This run uses the ASAP7 PDK with modified .lib files. The gates' delay, capacitance and power values were changed, so the results differ from those of the original ASAP7. The other PDK files (.lef, .gds, wire RC) are unchanged.

**config.mk**
```make
export PLATFORM = asap7
export DESIGN_NAME = branch_predictor
export DESIGN_NICKNAME = d
export VERILOG_FILES = /design/src/rtl/branch_predictor_pkg.sv /design/src/rtl/branch_predictor_sat_ctr.sv /design/src/rtl/branch_predictor.sv
export SDC_FILE = /design/constraint.sdc
export NUM_CORES = 2
export LEC_CHECK = 0
export ABC_CLOCK_PERIOD_IN_PS = 4730
export BUFFER_PORTS_ARGS = -buffer_cell BUFx3_ASAP7_75t_R
export CAP_MARGIN = 20
export CORE_UTILIZATION = 35
export CORNER = TC
export DETAILED_ROUTE_END_ITERATION = 6
export GPL_TIMING_DRIVEN = 0
export HOLD_SLACK_MARGIN = 3.0
export PLACE_DENSITY = 0.61
export SLEW_MARGIN = 25
export SYNTH_ARGS = -nofsm -noshare
export SYNTH_HDL_FRONTEND = slang
export SYNTH_SLANG_ARGS = --single-unit
export TC_NLDM_LIB_FILES = /design/modified/asap7sc7p5t_AO_RVT_TT_nldm_211120.lib /design/modified/asap7sc7p5t_INVBUF_RVT_TT_nldm_220122.lib /design/modified/asap7sc7p5t_OA_RVT_TT_nldm_211120.lib /design/modified/asap7sc7p5t_SIMPLE_RVT_TT_nldm_211120.lib /design/modified/asap7sc7p5t_SEQ_RVT_TT_nldm_220123.lib
```
**constraint.sdc**
```tcl
# times in ps, capacitances in fF
create_clock -name clk -period 4730 [get_ports clk]
set_input_delay 709.5 -clock clk [delete_from_list [all_inputs] [get_ports clk]]
set_output_delay 709.5 -clock clk [all_outputs]
set_load 2 [all_outputs]
```
**src/rtl/branch_predictor_pkg.sv**
```systemverilog
// Shared definitions for the direct-mapped branch predictor: counter encodings,
// default table size and the sequential PC step.
package branch_predictor_pkg;

  localparam int          BP_DEFAULT_ENTRIES = 16;
  localparam logic [31:0] BP_PC_STEP         = 32'd4;

  typedef enum logic [1:0] {
    CTR_SNT = 2'b00,
    CTR_WNT = 2'b01,
    CTR_WT  = 2'b10,
    CTR_ST  = 2'b11
  } ctr_t;

  // Fall-through PC; wraps naturally at 2^32.
  function automatic logic [31:0] bp_next_pc(input logic [31:0] pc);
    return pc + BP_PC_STEP;
  endfunction

endpackage

```
**src/rtl/branch_predictor_sat_ctr.sv**
```systemverilog
// Two-bit saturating direction counter: one step toward the resolved outcome.
module bp_sat_ctr
  import branch_predictor_pkg::*;
(
  input  ctr_t ctr,
  input  logic taken,
  output ctr_t ctr_next
);

  always_comb begin
    ctr_next = ctr;
    if (taken) begin
      if (ctr != CTR_ST) ctr_next = ctr_t'(ctr + 2'd1);
    end else begin
      if (ctr != CTR_SNT) ctr_next = ctr_t'(ctr - 2'd1);
    end
  end

endmodule

```
**src/rtl/branch_predictor.sv**
```systemverilog
// Direct-mapped BTB with 2-bit direction counters. Fetch lookups are registered
// (one-cycle latency); execute updates train the table and raise a redirect pulse.
module branch_predictor
  import branch_predictor_pkg::*;
#(
  parameter int ENTRIES = BP_DEFAULT_ENTRIES,
  parameter int IDX_W   = $clog2(ENTRIES)
) (
  input  logic        clk,
  input  logic        rst,
  input  logic        f_valid,
  input  logic [31:0] f_pc,
  output logic        pred_valid,
  output logic        pred_taken,
  output logic [31:0] pred_target,
  input  logic        u_valid,
  input  logic        u_is_branch,
  input  logic [31:0] u_pc,
  input  logic        u_taken,
  input  logic [31:0] u_target,
  input  logic        u_pred_taken,
  input  logic [31:0] u_pred_target,
  output logic        mispredict,
  output logic [31:0] redirect_pc
);

  localparam int TAG_W = 32 - IDX_W - 2;

  logic             r_valid  [ENTRIES];
  logic [TAG_W-1:0] r_tag    [ENTRIES];
  logic [31:0]      r_target [ENTRIES];
  ctr_t             r_ctr    [ENTRIES];

  // Fetch-side lookup reads the table as it stands before this edge's update.
  logic [IDX_W-1:0] w_f_idx;
  logic [TAG_W-1:0] w_f_tag;
  logic             w_f_hit;
  logic             w_f_taken;
  logic [31:0]      w_f_target;

  assign w_f_idx    = f_pc[IDX_W+1:2];
  assign w_f_tag    = f_pc[31:IDX_W+2];
  assign w_f_hit    = r_valid[w_f_idx] && (r_tag[w_f_idx] == w_f_tag);
  assign w_f_taken  = w_f_hit && r_ctr[w_f_idx][1];
  assign w_f_target = w_f_taken ? r_target[w_f_idx] : bp_next_pc(f_pc);

  always_ff @(posedge clk or posedge rst) begin
    if (rst) begin
      pred_valid  <= 1'b0;
      pred_taken  <= 1'b0;
      pred_target <= 32'h0000_0000;
    end else if (f_valid) begin
      pred_valid  <= 1'b1;
      pred_taken  <= w_f_taken;
      pred_target <= w_f_target;
    end else begin
      pred_valid  <= 1'b0;
    end
  end

  // Execute-side training.
  logic [IDX_W-1:0] w_u_idx;
  logic [TAG_W-1:0] w_u_tag;
  logic             w_u_hit;
  logic             w_u_branch;
  ctr_t             w_u_ctr;
  ctr_t             w_u_ctr_next;

  assign w_u_idx    = u_pc[IDX_W+1:2];
  assign w_u_tag    = u_pc[31:IDX_W+2];
  assign w_u_hit    = r_valid[w_u_idx] && (r_tag[w_u_idx] == w_u_tag);
  assign w_u_branch = u_valid && u_is_branch;
  assign w_u_ctr    = r_ctr[w_u_idx];

  bp_sat_ctr u_sat_ctr (
    .ctr      (w_u_ctr),
    .taken    (u_taken),
    .ctr_next (w_u_ctr_next)
  );

  always_ff @(posedge clk or posedge rst) begin
    if (rst) begin
      for (int i = 0; i < ENTRIES; i++) begin
        r_valid[i]  <= 1'b0;
        r_tag[i]    <= '0;
        r_target[i] <= 32'h0000_0000;
        r_ctr[i]    <= CTR_WNT;
      end
    end else if (w_u_branch) begin
      if (w_u_hit) begin
        r_ctr[w_u_idx] <= w_u_ctr_next;
        if (u_taken) r_target[w_u_idx] <= u_target;
      end else if (u_taken) begin
        // Allocation evicts whatever aliased into this slot.
        r_valid[w_u_idx]  <= 1'b1;
        r_tag[w_u_idx]    <= w_u_tag;
        r_target[w_u_idx] <= u_target;
        r_ctr[w_u_idx]    <= CTR_WT;
      end
    end
  end

  logic w_mispredict;

  assign w_mispredict = w_u_branch &&
                        ((u_taken != u_pred_taken) ||
                         (u_taken && (u_target != u_pred_target)));

  always_ff @(posedge clk or posedge rst) begin
    if (rst) begin
      mispredict  <= 1'b0;
      redirect_pc <= 32'h0000_0000;
    end else begin
      mispredict <= w_mispredict;
      if (w_mispredict) redirect_pc <= u_taken ? u_target : bp_next_pc(u_pc);
    end
  end

endmodule

```
**asap7_excerpts/config.mk**
```make
# Excerpt of asap7/config.mk
# The design's config.mk overrides what is set with ?=.
export DONT_USE_CELLS          = *x1p*_ASAP7* *xp*_ASAP7*
export DONT_USE_CELLS          += SDF* ICG*
export PLACE_DENSITY ?= 0.60
export MIN_ROUTING_LAYER       ?= M2
export MIN_CLK_ROUTING_LAYER   ?= M4
export MAX_ROUTING_LAYER       ?= M7
```
**asap7_excerpts/tech.lef**
```lef
# Excerpt of asap7/lef/asap7_tech_1x_201209.lef
LAYER M2
  TYPE ROUTING ;
  DIRECTION HORIZONTAL ;
  WIDTH 0.018 ;
  PITCH 0.045 0.036 ;
END M2
LAYER M3
  TYPE ROUTING ;
  DIRECTION VERTICAL ;
  PITCH 0.036 ;
  WIDTH 0.018 ;
END M3
LAYER M4
  TYPE ROUTING ;
  DIRECTION HORIZONTAL ;
  PITCH 0.048 ;
  WIDTH 0.024 ;
END M4
LAYER M5
  TYPE ROUTING ;
  DIRECTION VERTICAL ;
  PITCH 0.048 ;
  WIDTH 0.024 ;
END M5
LAYER M6
  TYPE ROUTING ;
  DIRECTION HORIZONTAL ;
  PITCH 0.064 ;
  WIDTH 0.032 ;
END M6
LAYER M7
  TYPE ROUTING ;
  DIRECTION VERTICAL ;
  PITCH 0.064 ;
  WIDTH 0.032 ;
  TYPE ROUTING ;
  DIRECTION VERTICAL ;
END M7
# Excerpt of asap7/lef/asap7sc7p5t_28_R_1x_220121a.lef
SITE asap7sc7p5t
  CLASS CORE ;
  SIZE 0.054 BY 0.270 ;
END asap7sc7p5t
```
**asap7_excerpts/setRC.tcl**
```tcl
# Excerpt of asap7/setRC.tcl
# kohm/um and fF/um, for estimates until the routed wires are extracted.
set_layer_rc -layer M2 -resistance 4.62311E-02 -capacitance 1.84542E-01
set_layer_rc -layer M3 -resistance 3.63251E-02 -capacitance 1.53955E-01
set_layer_rc -layer M4 -resistance 2.03083E-02 -capacitance 1.89434E-01
set_layer_rc -layer M5 -resistance 1.93005E-02 -capacitance 1.71593E-01
set_layer_rc -layer M6 -resistance 1.18619E-02 -capacitance 1.76146E-01
set_layer_rc -layer M7 -resistance 1.25311E-02 -capacitance 1.47030E-01
set_wire_rc -signal -resistance 3.23151E-02 -capacitance 1.73323E-01
set_wire_rc -clock -resistance 5.13971E-02 -capacitance 1.44549E-01
```
**asap7_excerpts/modified/cells.lib**
```liberty
/* Modified .lib (not the original ASAP7 values) */
/* Excerpt of the modified library that the flow read. Cells: for some kinds of gate, the type with
   the most instances after synthesis. It also covers part of the worst setup path after layout.
   Some of that path's arcs have their delay table, with only the index points near the path's slews
   and loads. Of an arc's conditions, only those that set its delay on the path are kept. The other
   tables are samples, cut to their first index points. All files have the units and conditions of
   the first. Other cells, attributes and tables are omitted. */
/* /design/modified/asap7sc7p5t_AO_RVT_TT_nldm_211120.lib (modified) */
library (asap7sc7p5t_AO_RVT_TT_nldm_211120) {
  delay_model : table_lookup;
  capacitive_load_unit (1,ff);
  leakage_power_unit : "1pW";
  time_unit : "1ps";
  voltage_unit : "1V";
  nom_voltage : 0.7;
  lu_table_template (delay_template_7x7_x1) {
    variable_1 : input_net_transition;
    variable_2 : total_output_net_capacitance;
  }
  cell (AO21x1_ASAP7_75t_R) {
    area : 0.08748;
    leakage_power () {
      value : 109.2;
    }
    pin (Y) {
      direction : output;
      function : "(A1 * A2) + (B)";
      max_capacitance : 46.08;
    }
    pin (A1) {
      direction : input;
      capacitance : 0.389217;
    }
    pin (A2) {
      direction : input;
      capacitance : 0.399014;
    }
    pin (B) {
      direction : input;
      capacitance : 0.399516;
    }
  }
  cell (AOI22x1_ASAP7_75t_R) {
    area : 0.1458;
    pin (Y) {
      direction : output;
      function : "(!A1 * !B1) + (!A1 * !B2) + (!A2 * !B1) + (!A2 * !B2)";
      max_capacitance : 46.08;
      timing () {
        related_pin : "A1";
        timing_sense : negative_unate;
        timing_type : combinational;
        when : "(A2 * !B1 * B2)";
        cell_rise (delay_template_7x7_x1) {
          index_1 ("5, 10, 20");
          index_2 ("2.88, 5.76");
          values ( \
            "20.2628, 31.2362", \
            "21.7481, 32.8351", \
            "25.0679, 36.0304" \
          );
        }
      }
    }
    pin (A1) {
      direction : input;
      capacitance : 0.749875;
    }
    pin (A2) {
      direction : input;
      capacitance : 0.843829;
    }
    pin (B1) {
      direction : input;
      capacitance : 0.684218;
    }
    pin (B2) {
      direction : input;
      capacitance : 0.784945;
    }
  }
}
/* /design/modified/asap7sc7p5t_INVBUF_RVT_TT_nldm_220122.lib (modified) */
library (asap7sc7p5t_INVBUF_RVT_TT_nldm_211120) {
  lu_table_template (delay_template_7x7_x1) {
    variable_1 : input_net_transition;
    variable_2 : total_output_net_capacitance;
  }
  power_lut_template (power_template_7x7_x1) {
    variable_1 : input_transition_time;
    variable_2 : total_output_net_capacitance;
  }
  cell (BUFx2_ASAP7_75t_R) {
    area : 0.0729;
    leakage_power () {
      value : 200.546;
    }
    pin (Y) {
      direction : output;
      function : "A";
      max_capacitance : 92.16;
      internal_power () {
        related_pin : "A";
        rise_power (power_template_7x7_x1) {
          index_1 ("5, 10");
          index_2 ("1.44, 2.88");
          values ( \
            "0.128607, 0.134757", \
            "0.12591, 0.131549" \
          );
        }
      }
    }
    pin (A) {
      direction : input;
      capacitance : 0.464823;
    }
  }
  cell (BUFx3_ASAP7_75t_R) {
    area : 0.08748;
    pin (Y) {
      direction : output;
      function : "A";
      max_capacitance : 92.16;
      timing () {
        related_pin : "A";
        timing_sense : positive_unate;
        timing_type : combinational;
        cell_fall (delay_template_7x7_x1) {
          index_1 ("20, 40, 80, 160, 320");
          index_2 ("5.76, 11.52, 23.04, 46.08");
          values ( \
            "49.7916, 61.3675, 83.948, 128.529", \
            "61.2639, 73.1852, 95.5529, 140.058", \
            "77.2397, 89.5689, 112.156, 156.679", \
            "99.321, 112.126, 135.068, 179.654", \
            "129.38, 143.41, 166.758, 211.064" \
          );
        }
      }
    }
    pin (A) {
      direction : input;
      capacitance : 0.547743;
    }
  }
  cell (INVx1_ASAP7_75t_R) {
    area : 0.04374;
    leakage_power () {
      value : 48.0893;
    }
    pin (Y) {
      direction : output;
      function : "!A";
      max_capacitance : 46.08;
      timing () {
        related_pin : "A";
        timing_sense : negative_unate;
        timing_type : combinational;
        cell_fall (delay_template_7x7_x1) {
          index_1 ("10, 20, 40, 80");
          index_2 ("1.44, 2.88, 5.76");
          values ( \
            "9.44843, 13.7982, 22.4588", \
            "12.4381, 17.1136, 25.7582", \
            "16.575, 22.8624, 32.5956", \
            "22.0576, 30.8728, 43.8425" \
          );
        }
      }
    }
    pin (A) {
      direction : input;
      capacitance : 0.588932;
    }
  }
}
/* /design/modified/asap7sc7p5t_OA_RVT_TT_nldm_211120.lib (modified) */
library (asap7sc7p5t_OA_RVT_TT_nldm_211120) {
  lu_table_template (delay_template_7x7_x1) {
    variable_1 : input_net_transition;
    variable_2 : total_output_net_capacitance;
  }
  power_lut_template (power_template_7x7_x1) {
    variable_1 : input_transition_time;
    variable_2 : total_output_net_capacitance;
  }
  cell (OA211x2_ASAP7_75t_R) {
    area : 0.11664;
    pin (Y) {
      direction : output;
      function : "(A1 * B * C) + (A2 * B * C)";
      max_capacitance : 92.16;
      timing () {
        related_pin : "C";
        timing_sense : positive_unate;
        timing_type : combinational;
        when : "(A1 * A2 * B)";
        cell_fall (delay_template_7x7_x1) {
          index_1 ("40, 80, 160, 320");
          index_2 ("1.44, 2.88");
          values ( \
            "84.6158, 91.5316", \
            "108.955, 115.984", \
            "147.048, 154.862", \
            "201.314, 210.611" \
          );
        }
      }
    }
    pin (A1) {
      direction : input;
      capacitance : 0.356307;
    }
    pin (A2) {
      direction : input;
      capacitance : 0.377343;
    }
    pin (B) {
      direction : input;
      capacitance : 0.287483;
    }
    pin (C) {
      direction : input;
      capacitance : 0.295251;
    }
  }
  cell (OA21x2_ASAP7_75t_R) {
    area : 0.10206;
    leakage_power () {
      value : 289.85;
    }
    pin (Y) {
      direction : output;
      function : "(A1 * B) + (A2 * B)";
      max_capacitance : 92.16;
      internal_power () {
        related_pin : "B";
        when : "(!A1 * A2)";
        rise_power (power_template_7x7_x1) {
          index_1 ("5, 10");
          index_2 ("1.44, 2.88");
          values ( \
            "0.159618, 0.167331", \
            "0.156215, 0.163696" \
          );
        }
      }
    }
    pin (A1) {
      direction : input;
      capacitance : 0.404919;
    }
    pin (A2) {
      direction : input;
      capacitance : 0.42697;
    }
    pin (B) {
      direction : input;
      capacitance : 0.418037;
    }
  }
}
/* /design/modified/asap7sc7p5t_SIMPLE_RVT_TT_nldm_211120.lib (modified) */
library (asap7sc7p5t_SIMPLE_RVT_TT_nldm_211120) {
  lu_table_template (delay_template_7x7_x1) {
    variable_1 : input_net_transition;
    variable_2 : total_output_net_capacitance;
  }
  cell (AND2x2_ASAP7_75t_R) {
    area : 0.08748;
    leakage_power () {
      value : 178.245;
    }
    pin (Y) {
      direction : output;
      function : "(A * B)";
      max_capacitance : 92.16;
    }
    pin (A) {
      direction : input;
      capacitance : 0.488159;
    }
    pin (B) {
      direction : input;
      capacitance : 0.531585;
    }
  }
  cell (AND5x2_ASAP7_75t_R) {
    area : 0.2916;
    pin (Y) {
      direction : output;
      function : "(A * B * C * D * E)";
      max_capacitance : 368.64;
      timing () {
        related_pin : "B";
        timing_sense : positive_unate;
        timing_type : combinational;
        cell_rise (delay_template_7x7_x1) {
          index_1 ("40, 80");
          index_2 ("5.76, 11.52, 23.04, 46.08");
          values ( \
            "55.1838, 68.8919, 93.6163, 141.363", \
            "62.6643, 76.558, 101.495, 149.301" \
          );
        }
      }
    }
    pin (A) {
      direction : input;
      capacitance : 1.00739;
    }
    pin (B) {
      direction : input;
      capacitance : 0.958461;
    }
    pin (C) {
      direction : input;
      capacitance : 0.987596;
    }
    pin (D) {
      direction : input;
      capacitance : 0.957094;
    }
    pin (E) {
      direction : input;
      capacitance : 0.944283;
    }
  }
  cell (MAJx2_ASAP7_75t_R) {
    area : 0.13122;
    leakage_power () {
      value : 277.264;
    }
    pin (Y) {
      direction : output;
      function : "(A * B) + (A * C) + (B * C)";
      max_capacitance : 92.16;
      timing () {
        related_pin : "A";
        timing_sense : positive_unate;
        timing_type : combinational;
        cell_rise (delay_template_7x7_x1) {
          index_1 ("5, 10");
          index_2 ("1.44, 2.88, 5.76");
          values ( \
            "35.7627, 42.1086, 52.8836", \
            "38.1971, 44.5304, 55.3049" \
          );
        }
      }
    }
    pin (A) {
      direction : input;
      capacitance : 0.45419;
    }
    pin (B) {
      direction : input;
      capacitance : 0.85706;
    }
    pin (C) {
      direction : input;
      capacitance : 0.728848;
    }
  }
  cell (NAND2x1_ASAP7_75t_R) {
    area : 0.08748;
    leakage_power () {
      value : 91.2355;
    }
    pin (Y) {
      direction : output;
      function : "(!A) + (!B)";
      max_capacitance : 46.08;
      timing () {
        related_pin : "A";
        timing_sense : negative_unate;
        timing_type : combinational;
        cell_rise (delay_template_7x7_x1) {
          index_1 ("5, 10");
          index_2 ("0.72, 1.44, 2.88");
          values ( \
            "17.1222, 22.0131, 31.5526", \
            "19.9526, 25.0041, 34.5117" \
          );
        }
      }
    }
    pin (A) {
      direction : input;
      capacitance : 0.871361;
    }
    pin (B) {
      direction : input;
      capacitance : 0.871491;
    }
  }
  cell (NOR2x1_ASAP7_75t_R) {
    area : 0.08748;
    leakage_power () {
      value : 156.74;
    }
    pin (Y) {
      direction : output;
      function : "(!A * !B)";
      max_capacitance : 46.08;
      timing () {
        related_pin : "A";
        timing_sense : negative_unate;
        timing_type : combinational;
        cell_fall (delay_template_7x7_x1) {
          index_1 ("20, 40, 80, 160");
          index_2 ("5.76, 11.52, 23.04");
          values ( \
            "35.2631, 56.7401, 99.7873", \
            "43.4523, 65.2981, 107.947", \
            "58.4579, 81.9809, 124.855", \
            "79.4722, 110.582, 158.393" \
          );
        }
      }
    }
    pin (A) {
      direction : input;
      capacitance : 0.831129;
    }
    pin (B) {
      direction : input;
      capacitance : 0.844259;
    }
  }
  cell (OR3x1_ASAP7_75t_R) {
    area : 0.08748;
    leakage_power () {
      value : 105.702;
    }
    pin (Y) {
      direction : output;
      function : "(A) + (B) + (C)";
      max_capacitance : 46.08;
      timing () {
        related_pin : "C";
        timing_sense : positive_unate;
        timing_type : combinational;
        cell_fall (delay_template_7x7_x1) {
          index_1 ("20, 40, 80");
          index_2 ("0.72, 1.44");
          values ( \
            "38.3299, 42.7478", \
            "42.866, 47.3274", \
            "49.3611, 54.0121" \
          );
        }
      }
    }
    pin (A) {
      direction : input;
      capacitance : 0.538273;
    }
    pin (B) {
      direction : input;
      capacitance : 0.503286;
    }
    pin (C) {
      direction : input;
      capacitance : 0.503547;
    }
  }
  cell (TIEHIx1_ASAP7_75t_R) {
    area : 0.04374;
    leakage_power () {
      value : 1.49938;
    }
    pin (H) {
      direction : output;
      function : "1";
    }
  }
  cell (XNOR2x2_ASAP7_75t_R) {
    area : 0.16038;
    leakage_power () {
      value : 338.248;
    }
    pin (Y) {
      direction : output;
      function : "(A * B) + (!A * !B)";
      max_capacitance : 92.16;
      timing () {
        related_pin : "A";
        timing_sense : positive_unate;
        timing_type : combinational;
        when : "B";
        cell_rise (delay_template_7x7_x1) {
          index_1 ("5, 10, 20");
          index_2 ("1.44, 2.88, 5.76");
          values ( \
            "23.4613, 27.4207, 34.2203", \
            "24.6983, 28.6572, 35.4582", \
            "27.1069, 31.0527, 37.8284" \
          );
        }
      }
    }
    pin (A) {
      direction : input;
      capacitance : 0.933749;
    }
    pin (B) {
      direction : input;
      capacitance : 0.902734;
    }
  }
}
/* /design/modified/asap7sc7p5t_SEQ_RVT_TT_nldm_220123.lib (modified) */
library (asap7sc7p5t_SEQ_RVT_TT_nldm_220123) {
  lu_table_template (delay_template_7x7) {
    variable_1 : input_net_transition;
    variable_2 : total_output_net_capacitance;
  }
  power_lut_template (passive_power_template_7x1) {
    variable_1 : input_transition_time;
  }
  cell (DFFASRHQNx1_ASAP7_75t_R) {
    area : 0.37908;
    leakage_power () {
      value : 571.339;
    }
    pin (QN) {
      direction : output;
      function : "IQN";
      max_capacitance : 46.08;
      timing () {
        related_pin : "CLK";
        timing_sense : non_unate;
        timing_type : rising_edge;
        cell_rise (delay_template_7x7) {
          index_1 ("5, 10, 20");
          index_2 ("0.72, 1.44, 2.88");
          values ( \
            "79.4933, 87.5325, 100.752", \
            "82.1666, 90.2032, 103.432", \
            "87.3675, 95.4309, 108.646" \
          );
        }
      }
    }
    pin (CLK) {
      direction : input;
      capacitance : 0.467528;
      internal_power () {
        when : "(!D * !RESETN * !SETN * !QN)";
        rise_power (passive_power_template_7x1) {
          index_1 ("5, 10");
          values ( \
            "0.37649, 0.372392" \
          );
        }
      }
    }
    pin (D) {
      direction : input;
      capacitance : 0.567296;
    }
    pin (RESETN) {
      direction : input;
      capacitance : 0.747188;
    }
    pin (SETN) {
      direction : input;
      capacitance : 1.09024;
    }
    ff (IQN,IQNN) {
      clear : "!SETN";
      clocked_on : "CLK";
      next_state : "!D";
      preset : "!RESETN";
    }
  }
}
```
Results with the modified .lib:
After elaboration in Yosys (flattened, before gate mapping). Index checks and enable logic that the tools add are counted.

Register bits after elaboration: 1043. Bits of input ports: 135. Output and inout bits: 67. Word-level logic and storage cells: 141.

$add $sub $neg: 4. $lt $le $gt $ge: 3. Eq/ne operators: 5. Mux-type cells: 40. Bitwise logic cells: 7. Reductions and logical operators: 13.

Operators with widths (number): $bwmux 512 (1); $bwmux 416 (1); $mux 32 (7); $bmux 26 s4 (2); $mux 26 (5); $bmux 32 s4 (1); $demux 32 s4 (1); $demux 26 s4 (1); $add 32x3->32 const B (2); $eq 26x26->1 (2); $bwmux 32 (1); $ne 32x32->1 (1); $or 16x16->16 (2); $and 16x16->16 (1); $bmux 2 s4 (2); $mux 2 (8); $not 16->16 (1); $ge 5x5->1 const B (2); $not 4->5 (2); $bmux 1 s4 (2); $demux 2 s4 (1); $logic_and 1x1->1 (7); $mux 1 (6); $lt 5x1->1 const B (1); 10 further kinds (12).

Longest topological paths before layout.
Depth after elaboration: 9. Mapped depth: 16. Depth with buffers taken out: 10.

Cells and area by module. A second synthesis with hierarchy kept.

Cells, all modules: 7921. Area, all modules: 1004.110 um^2.

By module, submodules not included: branch_predictor (instances 1, cells each 7918, area an instance 1003.804 um^2, sequential area each 395.380 um^2); bp_sat_ctr (instances 1, cells each 3, area an instance 0.306 um^2, sequential area each 0.000 um^2).

Least setup slack after synthesis. OpenSTA, ideal clock, no wires.

Kind: input to register. From: input u_pc[3]. To: register r_tag[248] (netlist name). Setup time: 42.2 ps. Arrival time: 1345.4 ps. Required time: 4687.8 ps. Slack: 3342.5 ps. Cell stages on the path: 16. Buffers on the path: 6. Cell sequence: BUFx6f -> BUFx12f -> BUFx2 -> NAND2x1 -> OA21x2 -> AOI211x1 -> OA211x2 -> AOI21x1 -> AND5x1 -> AND4x1 -> AND5x2 -> BUFx6f -> NOR2x1 -> BUFx3 -> BUFx3 -> AOI21x1.

Word-level cells in the longest chain between the ends: 8. Elaborated cells on any way between the ends: 17. Those cells by class: order compare: 2; eq/ne: 1; mux: 9; bitwise: 2; reduce/logical: 3.

RTL lines: from (decl) (RTL line branch_predictor.sv:18) `input logic [31:0] u_pc,`; $not 4->5 (implied by the code) * (RTL line branch_predictor.sv:71, branch_predictor.sv:96); $bmux 26 s4 (RTL line branch_predictor.sv:71) `assign w_u_hit = r_valid[w_u_idx] && (r_tag[w_u_idx] == w_u_tag);`; $mux 26 (implied by the code) (2 in series) (RTL line branch_predictor.sv:71); $eq 26x26->1 (RTL line branch_predictor.sv:71); $logic_and 1x1->1 (RTL line branch_predictor.sv:71); $not 1->1 (no line); $reduce_and 3->1 (no line); to (signal, indexed assignment) (RTL line branch_predictor.sv:96) `r_tag[w_u_idx] <= w_u_tag;`; to (decl) (RTL line branch_predictor.sv:30) `logic [TAG_W-1:0] r_tag [ENTRIES];`.

Mark *: on every way between the ends. The rest lies on a longest branch, timed or not. The select of a mux whose other input is x is not followed. A chain may end at the register's enable or synchronous reset.

Worst setup path after layout.
From: input u_pc[2]. To: register r_tag[112] (netlist name).

The elaborated chain is that of the path after synthesis.

Cells and area after synthesis, for the excerpt's cell types.
Instances and area: BUFx2 (number 1365, total area 99.508 um^2); DFFASRHQNx1 (number 1043, total area 395.380 um^2); OA21x2 (number 994, total area 101.448 um^2); NAND2x1 (number 883, total area 77.245 um^2); INVx1 (number 513, total area 22.439 um^2); OR3x1 (number 489, total area 42.778 um^2); OA211x2 (number 361, total area 42.107 um^2); AO21x1 (number 331, total area 28.956 um^2); AND2x2 (number 261, total area 22.832 um^2); BUFx3 (number 123, total area 10.760 um^2); NOR2x1 (number 76, total area 6.648 um^2); XNOR2x2 (number 35, total area 5.613 um^2); AOI22x1 (number 9, total area 1.312 um^2); AND5x2 (number 2, total area 0.583 um^2); MAJx2 (number 2, total area 0.262 um^2); TIEHIx1 (number 1, total area 0.044 um^2); other types (30) (number 873, total area 115.634 um^2); all cells (number 7361, total area 973.550 um^2).

Cell delays on the worst setup path of the routed design. Extracted parasitics: loads include the wires, and delays are computed at the effective capacitance, not at the whole load.

Kind: input to register. Arrival at the input port: 709.5 ps.

Arcs: BUFx3 (pins A -> Y, transitions rise -> rise, input wire delay 0.3 ps, input slew 0.8 ps, output load 2.81 fF, arc delay 28.5 ps, output arrival 738.2 ps); INVx1 (pins A -> Y, transitions rise -> fall, input wire delay 0.7 ps, input slew 22.7 ps, output load 2.50 fF, arc delay 16.5 ps, output arrival 755.4 ps); BUFx2 (pins A -> Y, transitions fall -> fall, input wire delay 0.3 ps, input slew 20.6 ps, output load 7.47 fF, arc delay 61.7 ps, output arrival 817.4 ps); BUFx2 (pins A -> Y, transitions fall -> fall, input wire delay 2.0 ps, input slew 55.8 ps, output load 10.47 fF, arc delay 88.6 ps, output arrival 908.0 ps); BUFx2 (pins A -> Y, transitions fall -> fall, input wire delay 2.4 ps, input slew 76.5 ps, output load 14.18 fF, arc delay 107.3 ps, output arrival 1017.8 ps); OA211x2 (pins C -> Y, transitions fall -> fall, input wire delay 4.0 ps, input slew 101.6 ps, output load 0.78 fF, arc delay 115.9 ps, output arrival 1137.7 ps); OR3x1 (pins B -> Y, transitions fall -> fall, input wire delay 0.1 ps, input slew 26.2 ps, output load 0.86 fF, arc delay 40.6 ps, output arrival 1178.4 ps); AND3x1 (pins B -> Y, transitions fall -> fall, input wire delay 0.1 ps, input slew 18.9 ps, output load 3.03 fF, arc delay 28.0 ps, output arrival 1206.5 ps); OR3x1 (pins C -> Y, transitions fall -> fall, input wire delay 1.1 ps, input slew 27.7 ps, output load 0.81 fF, arc delay 40.6 ps, output arrival 1248.2 ps); AOI22x1 (pins A1 -> Y, transitions fall -> rise, input wire delay 0.1 ps, input slew 16.1 ps, output load 2.98 fF, arc delay 23.9 ps, output arrival 1272.1 ps); AND5x2 (pins B -> Y, transitions rise -> rise, input wire delay 0.9 ps, input slew 40.6 ps, output load 17.87 fF, arc delay 79.6 ps, output arrival 1352.6 ps); BUFx6f (pins A -> Y, transitions rise -> rise, input wire delay 8.0 ps, input slew 99.7 ps, output load 14.67 fF, arc delay 74.9 ps, output arrival 1435.4 ps); NOR2x1 (pins A -> Y, transitions rise -> fall, input wire delay 5.4 ps, input slew 54.1 ps, output load 12.39 fF, arc delay 72.6 ps, output arrival 1513.4 ps); BUFx3 (pins A -> Y, transitions fall -> fall, input wire delay 4.4 ps, input slew 114.0 ps, output load 13.99 fF, arc delay 101.7 ps, output arrival 1619.5 ps); BUFx3 (pins A -> Y, transitions fall -> fall, input wire delay 7.2 ps, input slew 75.3 ps, output load 11.34 fF, arc delay 86.1 ps, output arrival 1712.7 ps); AOI21x1 (pins A2 -> Y, transitions fall -> rise, input wire delay 3.6 ps, input slew 59.9 ps, output load 0.78 fF, arc delay 20.3 ps, output arrival 1736.7 ps).

Arrival time: 1736.8 ps. Required time: 4873.7 ps. Slack: 3137.0 ps.

Results with the modified .lib:
==> out/qor.log <==
INFO  run_status     run_status=finished, final reports clean
INFO  detailed_routing detail_route.wirelength.m2=12200um
INFO  die            die_h=54.7um
INFO  worst_setup_path critical_path_buf_inv_count=8
INFO  die            placeableCoreArea=2770um^2
INFO  timing         fin_setup_tns=0ps
INFO  timing         finalSetupViolations=0
INFO  cells_and_area leading_cell_type_in_the_layout_fill_and_taps_excluded=BUFx2_ASAP7_75t_R
INFO  cts            cts-root-to-sink-buffers=3
INFO  detailed_routing wire_per_inst=4.51um
INFO  timing         clock_skew=20.3ps
INFO  yosys          synth-async-reset-ratio=100%
INFO  grt            largest_net_degree_at_the_start_of_global_routing=88
INFO  power          power.switching_fraction=27.5%
INFO  cts            clk_transition_reported_paths=27ps
INFO  worst_setup_path critPathKind=in -> reg
INFO  timing         slew_headroom=19.8%
INFO  timing         final.min_clock_period=1593ps
INFO  detailed_routing route.m4.wl=7330um
INFO  job            maxCapViolCount=0
INFO  cts            cts_tree=built
INFO  cts            post-cts-setup-buffers=0
INFO  power          switching_pwr=237uW
INFO  grt            groute.usage.overall=16.0%
INFO  cells_and_area synthToLayoutAreaGrowth=12.6%
INFO  cts            clock_latency=191ps
INFO  die            top_level_ports=202
INFO  power          power_per_cell_area=785nW/um^2
INFO  die            initial_utilization=35.1%
INFO  worst_setup_path timing.critical_path.arrival=1737ps
INFO  worst_setup_path start_kind=primary input
INFO  yosys          sequential_to_total_area_share_from_yosys_stat=40.6%
INFO  cells_and_area finalInstanceArea=1100um^2
INFO  yosys          syn_avg_cell_area=0.132um^2
INFO  detailed_routing num_vias=84100
INFO  die            dieWidth=54.7um
INFO  cts            cts-root-buf=BUFx16f_ASAP7_75t_R
INFO  cts            cts_repair_resized_insts=0
INFO  cells_and_area fillers=13500
INFO  timing         timing.final.hold_violations=0
INFO  worst_setup_path cp_max_fo=10
INFO  detailed_routing drt_iter0_markers=2389
INFO  cells_and_area mostFrequentLayoutCells=BUFx2_ASAP7_75t_R, DFFASRHQNx1_ASAP7_75t_R, TIEHIx1_ASAP7_75t_R, OA21x2_ASAP7_75t_R, NAND2x1_ASAP7_75t_R
INFO  power          combinationalPowerShare=25.0%
INFO  hold_path      min_path_type=reg -> reg
INFO  timing         tightest_slew=257ps
INFO  worst_setup_path slowest_cell_delay_on_critical_path=116ps
INFO  place          port-buffer-count=175
INFO  detailed_routing drt-pass1-iter-count=4
INFO  grt            first_pass_grt_wire_length=54200um
INFO  worst_setup_path worst-endpoint-required=4874ps
INFO  timing         post-route-period-util=33.7%
INFO  grt            grt_pass1_vias=67300
INFO  cts            cts-buffers-inserted=69
INFO  worst_setup_path worst_path_max_delay_cell=OA211x2_ASAP7_75t_R
INFO  worst_setup_path crit_path_end_kind=flip-flop
INFO  detailed_routing ant_nets=0
INFO  worst_setup_path crit_family=buffers and inverters
INFO  yosys          synth_area=974um^2
INFO  detailed_routing routed-wl-m3=19500um
INFO  power          internal_power=623uW
INFO  cells_and_area nets=8803
INFO  die            rows=195
INFO  place          dp_cells=9180
INFO  worst_setup_path critical_path.cell_chain=BUFx3 -> INVx1 -> BUFx2 -> BUFx2 -> BUFx2 -> OA211x2 -> OR3x1 -> AND3x1 -> OR3x1 -> AOI22x1 -> AND5x2 -> BUFx6f -> NOR2x1 -> BUFx3 -> BUFx3 -> AOI21x1
INFO  detailed_routing route.top_layer_used=M7
INFO  cells_and_area antenna-diode-count=0
INFO  place          hpwlAfterDp=30700um
INFO  timing         rsz0062_at_grt=false
INFO  timing         finalMaxSlewViolations=0
INFO  power          vdd_drop_max=0.324mV
INFO  yosys          yosys_register_bits=1043
INFO  yosys          synth.yosys.warnings=1
INFO  place          detailed_place.area=1060um^2
INFO  place          finalWeightedCongestion=0.734
INFO  cts            clkSinkCount=1043
INFO  detailed_routing postRouteWirelength=41900um
INFO  cts            cts_hold_buf=0
INFO  cts            htreeDepth=3
INFO  power          power.share.sequential=48.9%
INFO  power          clock_power_share=26.2%
INFO  detailed_routing drcViolationCount=0
INFO  power          design_power_total=861uW
INFO  timing         maxClockFrequency=628MHz
INFO  yosys          post_synth_num_cell_types=46
INFO  yosys          post_synth_inst_count=7361
INFO  yosys          synth-main-ff-cell=DFFASRHQNx1_ASAP7_75t_R
INFO  die            die_area=3000um^2
INFO  detailed_routing number_of_vias_per_cell_after_detailed_routing=9.04
INFO  power          cellLeakagePower=1300nW
INFO  cells_and_area drive_gt1_share=43.4%
INFO  cells_and_area final-instance-count-excl-fill=9304
INFO  grt            grt_overflow=0
-- logic make-up (layout without fill, tap and decap cells) --
kind of cell,after synthesis,after routing,share of synthesized area (%)
simple gates,2003,2003,18.3
fa+ha+maj,2,2,0.0270
other cells,1,1043,0.00449
buf+inv,2025,2339,14.0
flops,1043,1043,40.6
xor+xnor,69,69,1.14
compound gates,2218,2218,25.9
-- sequential cells by signal, summed over array words and instances, names as in the netlist --
register	cells
pred_target	32
r_valid	16
pred_valid	1
redirect_pc	32
r_target	512
pred_taken	1
r_tag	416
mispredict	1
r_ctr	32
-- routing by layer --
metal  vias to the layer above  track usage [%]
M6                          30            0.267
M7                           -            0.270
M1                       25700                -
M4                        1513             8.59
M5                         130             6.08
M3                        9517             31.5
M2                       47200             32.3
-- power by group through the flow --
stage	clock (mW)	combinational, mW	sequential (mW)
global route	0.232	0.220	0.422
global placement	0	0.206	0.445
floorplan	0	0.167	0.434
finish	0.225	0.215	0.421
detailed placement	0	0.208	0.430
CTS	0.224	0.210	0.420
-- Yosys cell counts, drive strengths merged, types with 4 or more instances --
cell type | number | area share (%)
AO22 | 39 | 0.53
OA211 | 361 | 4.3
AOI221 | 5 | 0.10
AO31 | 9 | 0.22
NOR2 | 84 | 0.80
OAI22 | 20 | 0.30
OA22 | 35 | 0.52
AO21 | 331 | 3.0
AND3 | 117 | 1.1
BUF | 1511 | 12
AND4 | 31 | 0.32
OA31 | 14 | 0.31
AOI21 | 143 | 1.7
AOI22 | 9 | 0.13
OR5 | 4 | 0.048
XNOR2 | 35 | 0.58
AND5 | 21 | 0.29
NAND2 | 883 | 7.9
OA222 | 107 | 1.9
OA21 | 994 | 10
DFFASRHQN | 1043 | 41
OR2 | 74 | 0.66
OA33 | 15 | 0.22
INV | 514 | 2.3
AO221 | 22 | 0.33
OR4 | 31 | 0.32
OAI21 | 29 | 0.35
AND2 | 261 | 2.3
OR3 | 489 | 4.4
AO32 | 5 | 0.060
AOI211 | 73 | 1.3
XOR2 | 34 | 0.56
NAND3 | 5 | 0.082
-- final cells by class --
| type | instances | area, um^2 | share of cell area (%) |
|---|---|---|---|
| clock buffers | 98 | 33.3 | 3.04 |
| clock inverters | 22 | 4.04 | 0.368 |
| inverters | 514 | 22.6 | 2.06 |
| flip-flops and latches | 1043 | 395 | 36.1 |
| tie cells | 1043 | 45.6 | 4.16 |
| well taps | 587 | 17.1 | 1.56 |
| plain buffers | 1511 | 114 | 10.4 |
| multi-input cells | 4292 | 442 | 40.3 |
| repair buffers | 194 | 22.3 | 2.04 |
-- final timing paths --
check / startpoint / endpoint / slack, ps / cells after the start
setup / recovery: u_pc[2] / r_tag[112]$_DFFE_PP0P_ / 3137 / 16
hold / removal: redirect_pc[0]$_DFFE_PP0P_ / redirect_pc[0]$_DFFE_PP0P_ / 81 / 1
setup reg to reg: r_tag[330]$_DFFE_PP0P_ / r_tag[112]$_DFFE_PP0P_ / 3786 / 13
hold reg to reg: redirect_pc[0]$_DFFE_PP0P_ / redirect_pc[0]$_DFFE_PP0P_ / 81 / 1
max in group asynchronous: rst / r_target[422]$_DFFE_PP0P_ / 3699 / 5
min in group asynchronous: rst / r_tag[76]$_DFFE_PP0P_ / 524 / 2
-- through the flow --
step	hold WS [ps]	utilization, %	worst slack [ps]
2_1_floorplan	79.0	-	1912
3_3_place_gp	83.2	37.9	906
3_5_place_dp	82.8	38.1	2993
4_1_cts	81.7	39.5	3192
5_1_grt	84.8	39.5	3151
6_report	81.0	39.5	3137
No activity file was read; power rests on OpenSTA's default activity.
